$ cat src/rtl/traffic_light_ctrl.sv
// traffic_light_ctrl
// Two-road (main/sub) traffic light cycle controller.
// A prescaler divides clk down to a 1 s tick. Both roads step through
// green/yellow/red with per-road countdowns. Pause freezes sequencing.
// Online (flashing) mode blanks the timers and blinks Source.
//
// Ports:
//   clk              system clock
//   rst_n            asynchronous active-low reset
//   pause            level, freezes sequencing while high
//   online           level, flashing mode while high (overrides pause)
//   Source           lamp power enable, blinks in online mode
//   MainTime/SubTime BCD rest time {8'h00, tens, ones}
//   MainColor/SubColor            color code
//   main_light_state/sub_light_state  state code
//   main_rest_time/sub_reset_time     remaining ticks, binary
module traffic_light_ctrl #(
  parameter int CLOCK_HZ = 5,
  parameter int REDT     = 19,
  parameter int GREENT   = 16,
  parameter int YELLOWT  = 3
) (
  input  logic        clk,
  input  logic        rst_n,
  input  logic        pause,
  input  logic        online,
  output logic        Source,
  output logic [15:0] MainTime,
  output logic [15:0] SubTime,
  output logic [7:0]  MainColor,
  output logic [7:0]  SubColor,
  output logic [2:0]  main_light_state,
  output logic [2:0]  sub_light_state,
  output logic [4:0]  main_rest_time,
  output logic [4:0]  sub_reset_time
);

  localparam logic [7:0] REDL    = 8'd1;
  localparam logic [7:0] GREENL  = 8'd2;
  localparam logic [7:0] YELLOWL = 8'd3;
  localparam logic [7:0] ONLINEL = 8'd4;
  localparam int CW = $clog2(CLOCK_HZ);

  typedef enum logic [2:0] {
    REDS    = 3'd0,
    GREENS  = 3'd1,
    YELLOWS = 3'd2,
    ONLINES = 3'd3,
    PAUSES  = 3'd4
  } lstate_t;

  // Phases named main/sub: P0 G/R, P1 Y/R, P2 R/G, P3 R/Y
  typedef enum logic [1:0] {P0, P1, P2, P3} phase_t;

  logic [CW-1:0] cnt_q, cnt_n;
  phase_t        phase_q, phase_n;
  logic          online_q;
  lstate_t       mst_q, mst_n, sst_q, sst_n;
  logic          source_n;
  logic [15:0]   mtime_n, stime_n;
  logic [7:0]    mcolor_n, scolor_n;
  logic [4:0]    mrest_n, srest_n;
  logic          last;

  assign main_light_state = mst_q;
  assign sub_light_state  = sst_q;
  assign last = (cnt_q == CW'(CLOCK_HZ - 1));

  function automatic logic [15:0] bcd(input logic [4:0] r);
    logic [3:0] tens;
    logic [4:0] ones;
    if (r >= 5'd20) begin
      tens = 4'd2;
      ones = r - 5'd20;
    end else if (r >= 5'd10) begin
      tens = 4'd1;
      ones = r - 5'd10;
    end else begin
      tens = 4'd0;
      ones = r;
    end
    return {8'h00, tens, ones[3:0]};
  endfunction

  function automatic lstate_t main_state(input phase_t p);
    case (p)
      P0:      return GREENS;
      P1:      return YELLOWS;
      default: return REDS;
    endcase
  endfunction

  function automatic lstate_t sub_state(input phase_t p);
    case (p)
      P2:      return GREENS;
      P3:      return YELLOWS;
      default: return REDS;
    endcase
  endfunction

  function automatic logic [7:0] color_of(input lstate_t s);
    case (s)
      GREENS:  return GREENL;
      YELLOWS: return YELLOWL;
      default: return REDL;
    endcase
  endfunction

  always_comb begin
    cnt_n    = cnt_q;
    phase_n  = phase_q;
    mst_n    = mst_q;
    sst_n    = sst_q;
    source_n = Source;
    mtime_n  = MainTime;
    stime_n  = SubTime;
    mcolor_n = MainColor;
    scolor_n = SubColor;
    mrest_n  = main_rest_time;
    srest_n  = sub_reset_time;

    if (online) begin
      if (!online_q) begin
        cnt_n    = '0;
        source_n = 1'b1;
      end else begin
        cnt_n = last ? '0 : cnt_q + 1'b1;
        if (last) source_n = ~Source;
      end
      mst_n    = ONLINES;
      sst_n    = ONLINES;
      mcolor_n = ONLINEL;
      scolor_n = ONLINEL;
      mrest_n  = '0;
      srest_n  = '0;
      mtime_n  = '0;
      stime_n  = '0;
    end else if (online_q) begin
      // First cycle out of online mode: restart from the power-on picture.
      cnt_n    = '0;
      phase_n  = P0;
      source_n = 1'b1;
      mst_n    = GREENS;
      sst_n    = REDS;
      mcolor_n = GREENL;
      scolor_n = REDL;
      mrest_n  = 5'(GREENT);
      srest_n  = 5'(REDT);
      mtime_n  = bcd(5'(GREENT));
      stime_n  = bcd(5'(REDT));
    end else if (pause) begin
      mst_n = PAUSES;
      sst_n = PAUSES;
    end else begin
      cnt_n = last ? '0 : cnt_q + 1'b1;
      if (last) begin
        if (main_rest_time == 5'd1) begin
          case (phase_q)
            P0:      mrest_n = 5'(YELLOWT);
            P1:      mrest_n = 5'(REDT);
            default: mrest_n = 5'(GREENT);
          endcase
        end else begin
          mrest_n = main_rest_time - 5'd1;
        end
        if (sub_reset_time == 5'd1) begin
          case (phase_q)
            P2:      srest_n = 5'(YELLOWT);
            P3:      srest_n = 5'(REDT);
            default: srest_n = 5'(GREENT);
          endcase
        end else begin
          srest_n = sub_reset_time - 5'd1;
        end
        // P1->P2 and P3->P0 are driven by both roads expiring together.
        case (phase_q)
          P0: if (main_rest_time == 5'd1) phase_n = P1;
          P1: if (main_rest_time == 5'd1) phase_n = P2;
          P2: if (sub_reset_time == 5'd1) phase_n = P3;
          P3: if (sub_reset_time == 5'd1) phase_n = P0;
          default: phase_n = P0;
        endcase
      end
      mst_n    = main_state(phase_n);
      sst_n    = sub_state(phase_n);
      mcolor_n = color_of(main_state(phase_n));
      scolor_n = color_of(sub_state(phase_n));
      mtime_n  = bcd(mrest_n);
      stime_n  = bcd(srest_n);
    end
  end

  always_ff @(posedge clk or negedge rst_n) begin
    if (!rst_n) begin
      cnt_q          <= '0;
      phase_q        <= P0;
      online_q       <= 1'b0;
      mst_q          <= GREENS;
      sst_q          <= REDS;
      Source         <= 1'b1;
      MainTime       <= 16'h0016;
      SubTime        <= 16'h0019;
      MainColor      <= GREENL;
      SubColor       <= REDL;
      main_rest_time <= 5'(GREENT);
      sub_reset_time <= 5'(REDT);
    end else begin
      cnt_q          <= cnt_n;
      phase_q        <= phase_n;
      online_q       <= online;
      mst_q          <= mst_n;
      sst_q          <= sst_n;
      Source         <= source_n;
      MainTime       <= mtime_n;
      SubTime        <= stime_n;
      MainColor      <= mcolor_n;
      SubColor       <= scolor_n;
      main_rest_time <= mrest_n;
      sub_reset_time <= srest_n;
    end
  end

endmodule

$ cat config.mk
export PLATFORM = ihp-sg13g2
export DESIGN_NAME = traffic_light_ctrl
export DESIGN_NICKNAME = d
export VERILOG_FILES = /design/src/rtl/traffic_light_ctrl.sv
export SDC_FILE = /design/constraint.sdc
export NUM_CORES = 1
export LEC_CHECK = 0
export BUFFER_PORTS_ARGS = -buffer_cell sg13g2_buf_4
export CORE_MARGIN = 20
export CORE_UTILIZATION = 45
export CTS_BUF_LIST = sg13g2_buf_8
export DETAILED_ROUTE_END_ITERATION = 16
export PLACE_DENSITY_LB_ADDON = 0.12
export SLEW_MARGIN = 20
export SYNTH_ARGS = -nofsm -noshare
export SYNTH_HDL_FRONTEND = slang
export SYNTH_SLANG_ARGS = --single-unit
$ cat constraint.sdc
create_clock -name clk -period 1.43 [get_ports clk]
set_clock_uncertainty 0.1 [all_clocks]
set_input_delay 0.2145 -clock clk [delete_from_list [all_inputs] [get_ports clk]]
set_output_delay 0.2145 -clock clk [all_outputs]
set_load 0.01 [all_outputs]
==> implementation parameters, run 1 <==
Parameter                              Value

Status
  Run status ... completed

Route
  Antenna violation net count after detailed routing ... 0
  WL final ... 9670 um
  Via count of the routed design ... 2350
  Drt drc ... 0
  Via-to-Cell Ratio ... 5.77
  Drt wl/cell ... 23.7 um
  Number of search-and-repair iterations in the first detailed-routing pass ... 4
  Number of design-rule violations left by the first detailed-router iteration ... 120

Setup path
  Slowest library cell on the worst path ... dfrbpq_2
  Arrival time reported for the critical path endpoint ... 1.34 ns
  Source of the worst register-to-register timing path ... cnt_q[0]
  CP max stage delay ... 0.19 ns
  Maximum fanout count along the critical path ... 6
  Startpoint of the worst setup timing path ... cnt_q[0]
  Type of destination of the critical path ... register
  Category of the critical setup timing path ... register to register
  Worst endpoint required time ... 1.38 ns
  CP Cell Sequence ... nor2_2 > buf_1 > nand4_1 > a22oi_1 > nor2_1 > o21ai_1 > nand3_1 > a21o_1
  Worst setup SP type ... register

Synth
  Sequential share of the synthesized area ... 42.5%
  Number of distinct library cells after synthesis ... 30
  Mean cell area of the mapped netlist ... 13.6 um^2
  Synthesized instance count ... 314
  Mapped Area ... 4260 um^2
  Commonest register cell after synthesis ... dfrbpq_1
  Synthesis warning total ... 1
  Number of register bits inferred by synthesis ... 37

STA
  Pins over their fanout limit ... 0
  Worst slew slack as a fraction of its limit ... 87.4%
  Setup Total Neg Slack ... 0 ns
  Ratio of final minimum period to clock period ... 97.2%
  Post-layout minimum cycle time ... 1.39 ns
  RSZ-0062 raised after global routing ... yes
  Count of final setup violators ... 0
  Number of slew-limit violations in the final report ... 0
  Smallest setup slack after layout ... 0.0399 ns
  Maximum clock frequency ... 719 MHz
  Hold Fails Final Rpt ... 0
  Slew of the pin with the lowest slew margin ... 0.317 ns

CTS
  CTS H-Tree Depth ... 3
  Clock tree root driver cell ... buf_8
  Num CTS Buffers ... 9
  Number of clock sinks ... 37
  Latest clock arrival within the worst-skew pair ... 0.17 ns
  CTS clock-pin slew for the worst setup and hold paths ... 0.03 ns
  Buffer depth of the longest clock path ... 2
  CTS tree ... done

Floorplanning
  Full die area ... 18900 um^2
  Horizontal die dimension ... 137 um
  Die boundary height ... 137 um
  Number of placed I/O pins ... 69
  Core outline area ... 9160 um^2
  Row Count ... 25
  Tapcells ... 0
  Effective utilization at floorplan ... 46.5%

Global route
  Global-route usage over all layers ... 6.92%
  Maximum number of pins on one net before global-route repair ... 9
  Antenna violations before repair ... 0
  First-pass GRT wire length ... 14700 um
  Vias in the first global route ... 2323
  Global-route congestion overflow total ... 0

Placement
  Worst setup slack before clock tree synthesis ... -0.00978 ns
  Cell area after placement ... 5020 um^2
  HPWL after detailed placement ... 7510 um
  Number of buffer cells added on primary ports ... 38
  Final estimated routing congestion in global placement ... 0.527

Job
  Max-cap violations ... 0

Power
  Largest voltage drop on the vdd net ... 5150 uV
  Tot Pwr ... 2.77 mW
  PwrDens ... 509 nW/um^2
  Cell leakage power ... 255 nW

Final layout
  N_diodes ... 0
  Filler Cells Inserted ... 552
  Layout overhead on the synthesized area ... 27.4%
  Net total in the final layout ... 410
  Most common cell after layout, fill and taps aside ... buf_1
  Commonest cells after routing, fill and taps aside ... buf_1 (52), buf_4 (38), dfrbpq_1 (33), o21ai_1 (33)
  Core occupancy in the finished layout ... 59.3%
  Cell area after layout ... 5430 um^2
  Share of cells above drive strength 1 ... 18.7%

Min path
  Worst min-delay path category ... primary input to register
  Worst hold path startpoint ... online
==> critical path, delay by kind of cell, from the launching register on <==
family,cells,cell delay (ns)
compound gates,3,0.45
buf+inv,1,0.10
simple gates,4,0.43
flops,1,0.19
==> cell type report <==
class / instances / area [um^2] / area share, %
clock inverters: 3 / 16.3 / 0.301
flip-flops and latches: 37 / 1820 / 33.5
repair buffers: 100 / 1030 / 19.0
inverters: 27 / 147 / 2.71
tie cells: 30 / 218 / 4.01
multi-input cells: 201 / 1980 / 36.5
clock buffers: 9 / 212 / 3.91
==> routing by layer <==
metal / wire length [um] / GRT usage [%]
Metal5: 32 / 0
Metal4: 514 / 0
Metal3: 4480 / 11.6
Metal2: 4640 / 16.6
==> state kept, by name, summed over array words and instances (netlist names) <==
name,flops
Source,1
SubColor,2
SubTime,5
phase_q,2
cnt_q,3
main_light_state,3
sub_reset_time,5
online_q,1
MainTime,5
main_rest_time,5
MainColor,3
sub_light_state,2
==> cells by family (layout without fill, tap and decap cells) <==
kind of cell | count (synthesis) | after routing | share of synthesized area (%)
multiplexers | 4 | 4 | 1.75
other | 1 | 30 | 0.170
buffers and inverters | 75 | 139 | 12.1
AO/OA/AOI/OAI | 74 | 74 | 16.7
AND/OR/NAND/NOR | 115 | 115 | 24.0
XOR/XNOR | 8 | 8 | 2.72
flip-flops | 37 | 37 | 42.5
==> through the flow <==
| stage | std cells | hold WS (ns) |
|---|---|---|
| detailed placement | 381 | 0.198 |
| floorplan | 343 | 0.147 |
| finish | 407 | 0.0718 |
| global route | 407 | 0.0617 |
| CTS | 394 | 0.0592 |
| global placement | 381 | 0.191 |
==> worst paths after layout <==
check                                         end  slack [ns]  depth (start not counted)
worst max-delay path                   SubTime[4]        0.04                          8
worst min-delay path                     online_q        0.07                          1
worst max register to register         SubTime[4]        0.04                          8
worst min register to register        SubColor[0]        0.20                          2
max in group asynchronous       main_rest_time[0]        0.80                          2
min in group asynchronous             SubColor[0]        0.25                          2
==> where the power goes <==
part	switching, mW	internal [mW]
combinational	0.290	0.221
clock	0.283	0.468
sequential	0.0342	1.47
==> what timing repair did <==
action,4_1_cts,5_1_grt
gates resized for setup,0,19
pin swaps,1,14
endpoints found under the hold margin,0,0
endpoints found under the setup margin,1,14
hold buffers,0,0
setup buffers,1,13
==> synthesized netlist by cell type, drive strengths merged, types with 7 or more instances <==
cell type / instances / share of area, %
nor3: 15 / 3.2
a21o: 8 / 2.4
inv: 27 / 3.4
nor2: 31 / 5.4
xnor2: 7 / 2.4
and2: 7 / 1.5
dfrbpq: 37 / 43
a21oi: 27 / 5.7
o21ai: 33 / 7.0
nand3: 10 / 2.1
nand2: 20 / 3.4
buf: 48 / 8.7
(Power assumes the default switching activity.)
==> run 2, diff against run 1 <==
==> constraint.sdc (replaced) <==
create_clock -name clk -period 1.6 [get_ports clk]
set_clock_uncertainty 0.1 [all_clocks]
set_input_delay 0.24 -clock clk [delete_from_list [all_inputs] [get_ports clk]]
set_output_delay 0.24 -clock clk [all_outputs]
set_load 0.01 [all_outputs]
==> implementation parameters, run 2 (synthesis gave the netlist of run 1 again) <==
Parameter                              Value

Status
  Run status ... completed

Job
  Max-cap violations ... 0

STA
  Smallest setup slack after layout ... 0.114 ns
  Hold slack ... 0.0966 ns
  Slew of the pin with the lowest slew margin ... 0.301 ns
  Ratio of final minimum period to clock period ... 92.8%
  RSZ-0062 raised after global routing ... no
  Pins over their fanout limit ... 0
  Hold Fails Final Rpt ... 0
  Post-layout minimum cycle time ... 1.49 ns
  Number of slew-limit violations in the final report ... 0
  Worst slew slack as a fraction of its limit ... 88.0%
  Maximum clock frequency ... 673 MHz
  Count of final setup violators ... 0
  Setup Total Neg Slack ... 0 ns

Route
  Number of design-rule violations left by the first detailed-router iteration ... 120
  WL final ... 9190 um
  Drt wl/cell ... 23.9 um
  Via-to-Cell Ratio ... 5.73
  Via count of the routed design ... 2200
  Antenna violation net count after detailed routing ... 0
  Drt drc ... 0
  Number of search-and-repair iterations in the first detailed-routing pass ... 4

Setup path
  Worst endpoint required time ... 1.55 ns
  Category of the critical setup timing path ... register to register
  Type of destination of the critical path ... register
  Maximum fanout count along the critical path ... 7
  Worst setup SP type ... register
  Arrival time reported for the critical path endpoint ... 1.44 ns

Floorplanning
  Row Count ... 25
  Die boundary height ... 137 um
  Full die area ... 18900 um^2
  Number of placed I/O pins ... 69
  Horizontal die dimension ... 137 um
  Core outline area ... 9160 um^2
  Tapcells ... 0
  Effective utilization at floorplan ... 46.5%

Power
  Tot Pwr ... 2.41 mW
  Cell leakage power ... 271 nW
  PwrDens ... 465 nW/um^2
  Largest voltage drop on the vdd net ... 10400 uV

Placement
  Cell count after placement ... 369
  HPWL after detailed placement ... 7270 um
  Number of buffer cells added on primary ports ... 38
  Final estimated routing congestion in global placement ... 0.531
  Worst setup slack before clock tree synthesis ... 0.0827 ns
  Cell area after placement ... 4920 um^2

Global route
  Antenna violations before repair ... 0
  Vias in the first global route ... 2313
  Global-route usage over all layers ... 6.94%
  Maximum number of pins on one net before global-route repair ... 9
  Global-route congestion overflow total ... 0
  First-pass GRT wire length ... 14800 um

Final layout
  Most common cell after layout, fill and taps aside ... buf_4
  Core occupancy in the finished layout ... 56.4%
  Cell area after layout ... 5170 um^2
  Commonest cells after routing, fill and taps aside ... buf_4 (38), dfrbpq_1 (37), buf_1 (36), o21ai_1 (33)
  Share of cells above drive strength 1 ... 14.3%
  Layout overhead on the synthesized area ... 21.3%
  Finished Layout Cells ... 384
  N_diodes ... 0
  Net total in the final layout ... 387

CTS
  Num CTS Buffers ... 9
  CTS tree ... done
  CTS H-Tree Depth ... 3
  Number of clock sinks ... 37
  Clock tree root driver cell ... buf_8
  Buffer depth of the longest clock path ... 2
  Post-cts sizing count ... 0
  CTS clock-pin slew for the worst setup and hold paths ... 0.03 ns
  Latest clock arrival within the worst-skew pair ... 0.17 ns

Min path
  Worst min-delay path category ... primary input to register
==> run 2: changes by cell type in the layout (fill, tap and decap cells not counted), sizes merged <==
cell,before,now
buf,109,86
==> run 2: final timing paths <==
| path | start | end | slack, ns | cells after the start |
|---|---|---|---|---|
| worst min register to register | SubColor[0] | SubColor[0] | 0.20 | 2 |
| worst max-delay path | cnt_q[2] | SubTime[1] | 0.11 | 8 |
| worst min-delay path | online | online_q | 0.1 | 1 |
| worst max register to register | cnt_q[2] | SubTime[1] | 0.11 | 8 |
| min in group asynchronous | rst_n | SubTime[1] | 0.19 | 1 |
| max in group asynchronous | rst_n | MainTime[1] | 0.91 | 2 |
==> run 2: timing repair <==
action | CTS | global route
endpoints found under the setup margin | 0 | 2
hold buffers | 0 | 0
setup buffers | 0 | 3
==> run 2: layer usage <==
metal,vias up,wire (um),track usage (%)
Metal3,27,4520,12.3
Metal2,1009,4530,15.8
Metal1,1164,-,-
Metal5,-,0,0
Metal4,0,137,0
==> run 2: power by group <==
part	internal [mW]	switching (mW)
Sequential	1.31	0.0272
Clock	0.418	0.252
Combinational	0.157	0.241
Total	1.88	0.520
==> run 2: layout make-up <==
class / count / area (um^2)
repair buffers: 77 / 840
tie cells: 30 / 218
fillers: 549 / 3990
clock buffers: 9 / 212
inverters: 27 / 147
flip-flops and latches: 37 / 1810
clock inverters: 3 / 16.3
multi-input cells: 201 / 1930
==> run 2: critical path, stage by stage, from the launching register on <==
cell      delay (ns)
dfrbpq_1        0.22
buf_1           0.17
nand4_1         0.17
buf_1           0.12
o21ai_1         0.12
a21oi_1         0.06
o21ai_1         0.17
and4_1          0.19
nor3_1          0.04
==> run 3, diff against run 2 <==
--- a/config.mk
+++ b/config.mk
@@ -11,6 +11,7 @@
 export CTS_BUF_LIST = sg13g2_buf_8
 export DETAILED_ROUTE_END_ITERATION = 16
 export PLACE_DENSITY_LB_ADDON = 0.12
+export SETUP_SLACK_MARGIN = 0.3
 export SLEW_MARGIN = 20
 export SYNTH_ARGS = -nofsm -noshare
 export SYNTH_HDL_FRONTEND = slang
==> implementation parameters, run 3 (synthesis gave the netlist of run 1 again) <==
Parameter                              Value

Status
  Run status ... completed

Power
  PwrDens ... 453 nW/um^2
  Cell leakage power ... 257 nW
  Largest voltage drop on the vdd net ... 2720 uV

Placement
  Number of buffer cells added on primary ports ... 38
  Final estimated routing congestion in global placement ... 0.533
  Cell area after placement ... 4900 um^2
  HPWL after detailed placement ... 7150 um

Route
  WL final ... 9520 um
  Number of design-rule violations left by the first detailed-router iteration ... 117
  Via-to-Cell Ratio ... 5.55
  Via count of the routed design ... 2309
  Drt drc ... 0
  Antenna violation net count after detailed routing ... 0
  Number of search-and-repair iterations in the first detailed-routing pass ... 5
  Drt wl/cell ... 22.9 um

STA
  Slew of the pin with the lowest slew margin ... 0.306 ns
  Hold Fails Final Rpt ... 0
  Setup Total Neg Slack ... 0 ns
  Post-layout minimum cycle time ... 1.38 ns
  Hold slack ... 0.0908 ns
  Pins over their fanout limit ... 0
  Worst slew slack as a fraction of its limit ... 87.8%
  RSZ-0062 raised after global routing ... yes
  Number of slew-limit violations in the final report ... 0
  Count of final setup violators ... 0
  Ratio of final minimum period to clock period ... 86.0%
  Maximum clock frequency ... 727 MHz

Floorplanning
  Horizontal die dimension ... 137 um
  Number of placed I/O pins ... 69
  Full die area ... 18900 um^2
  Effective utilization at floorplan ... 46.5%
  Core outline area ... 9160 um^2
  Row Count ... 25
  Tapcells ... 0
  Die boundary height ... 137 um

Job
  Max-cap violations ... 0

Final layout
  Share of cells above drive strength 1 ... 22.1%
  N_diodes ... 0
  Layout overhead on the synthesized area ... 30.8%
  Most common cell after layout, fill and taps aside ... buf_1
  Net total in the final layout ... 415
  Commonest cells after routing, fill and taps aside ... buf_1 (53), buf_4 (39), inv_1 (34), o21ai_1 (33)
  Cell area after layout ... 5570 um^2

Global route
  Global-route congestion overflow total ... 0
  First-pass GRT wire length ... 14500 um
  Global-route usage over all layers ... 6.88%
  Antenna violations before repair ... 0
  Vias in the first global route ... 2300
  Maximum number of pins on one net before global-route repair ... 9

Setup path
  Arrival time reported for the critical path endpoint ... 1.33 ns
  Slowest library cell on the worst path ... dfrbpq_2
  Worst setup SP type ... register
  CP Cell Sequence ... nor2_2 > buf_2 > nand4_1 > buf_1 > a21oi_1 > nor2_1 > nor2_1 > and4_1 > nor3_1
  Category of the critical setup timing path ... register to register
  Maximum fanout count along the critical path ... 5
  CP max stage delay ... 0.19 ns
  Most common cell on crit path ... nor2_1
  Type of destination of the critical path ... register
  Worst endpoint required time ... 1.55 ns
  FF-to-FF setup slack ... 0.22 ns

CTS
  Number of clock sinks ... 37
  Buffer depth of the longest clock path ... 2
  Clock tree root driver cell ... buf_8
  CTS clock-pin slew for the worst setup and hold paths ... 0.03 ns
  CTS H-Tree Depth ... 3
  Latest clock arrival within the worst-skew pair ... 0.17 ns
  CTS tree ... done
  Num CTS Buffers ... 9

Min path
  Worst min-delay path category ... primary input to register
## run 3: cell types whose count changed in the layout (fill, tap and decap cells not counted), sizes merged
cell and delta:
buf +28, inv +4
## run 3: timing repair
action / in CTS / in global routing
hold buffers: 0 / 0
setup buffers: 30 / 6
gates resized for setup: 20 / 14
setup endpoints to repair: 19 / 24
pin swaps: 29 / 22
## run 3: worst paths after layout
kind                             start                   to  cells after the start
setup / recovery              cnt_q[0]           SubTime[1]                      9
max in group asynchronous        rst_n    main_rest_time[2]                      2
min in group asynchronous        rst_n  main_light_state[2]                      1
hold reg to reg            SubColor[0]          SubColor[0]                      2
setup reg to reg              cnt_q[0]           SubTime[1]                      9
hold / removal                  online             online_q                      1
## run 3: power breakdown
part | internal, mW | switching (mW) | total [mW]
logic | 0.225 | 0.268 | 0.493
clock network | 0.426 | 0.262 | 0.688
registers | 1.31 | 0.0315 | 1.35
## run 3: layout make-up
type	count	area (um^2)
clock buffers	9	212
flip-flops and latches	37	1830
fillers	514	3590
tie cells	30	218
multi-input cells	201	2040
inverters	27	147
clock inverters	7	38.1
repair buffers	105	1100
## run 3: per-layer routing
metal | up-vias | global-route usage [%] | share of wire, % | routed length [um]
Metal1 | 1226 | - | - | -
Metal4 | 0 | 0 | 3.1 | 292
Metal5 | - | 0 | 0 | 0
Metal2 | 1043 | 16.7 | 50 | 4730
Metal3 | 40 | 11.5 | 47 | 4490
## run 3: metrics by stage
step                      std cells  setup slack [ns]  util [%]  total power [mW]
after floorplan                 343             0.198         -              1.63
after global placement          364            0.0795      53.4              1.73
after detailed placement        364            0.0890      53.4              1.74
after CTS                       410             0.224      59.6              2.51
after global routing            416             0.139      60.8              2.63
final                           416             0.224      60.8              2.53
## run 3: worst max-delay path: cells and delay by family (launching register included)
family          cells  cell delay [ns]
compound gates      1             0.08
simple gates        6             0.65
flops               1             0.19
buf+inv             2             0.23
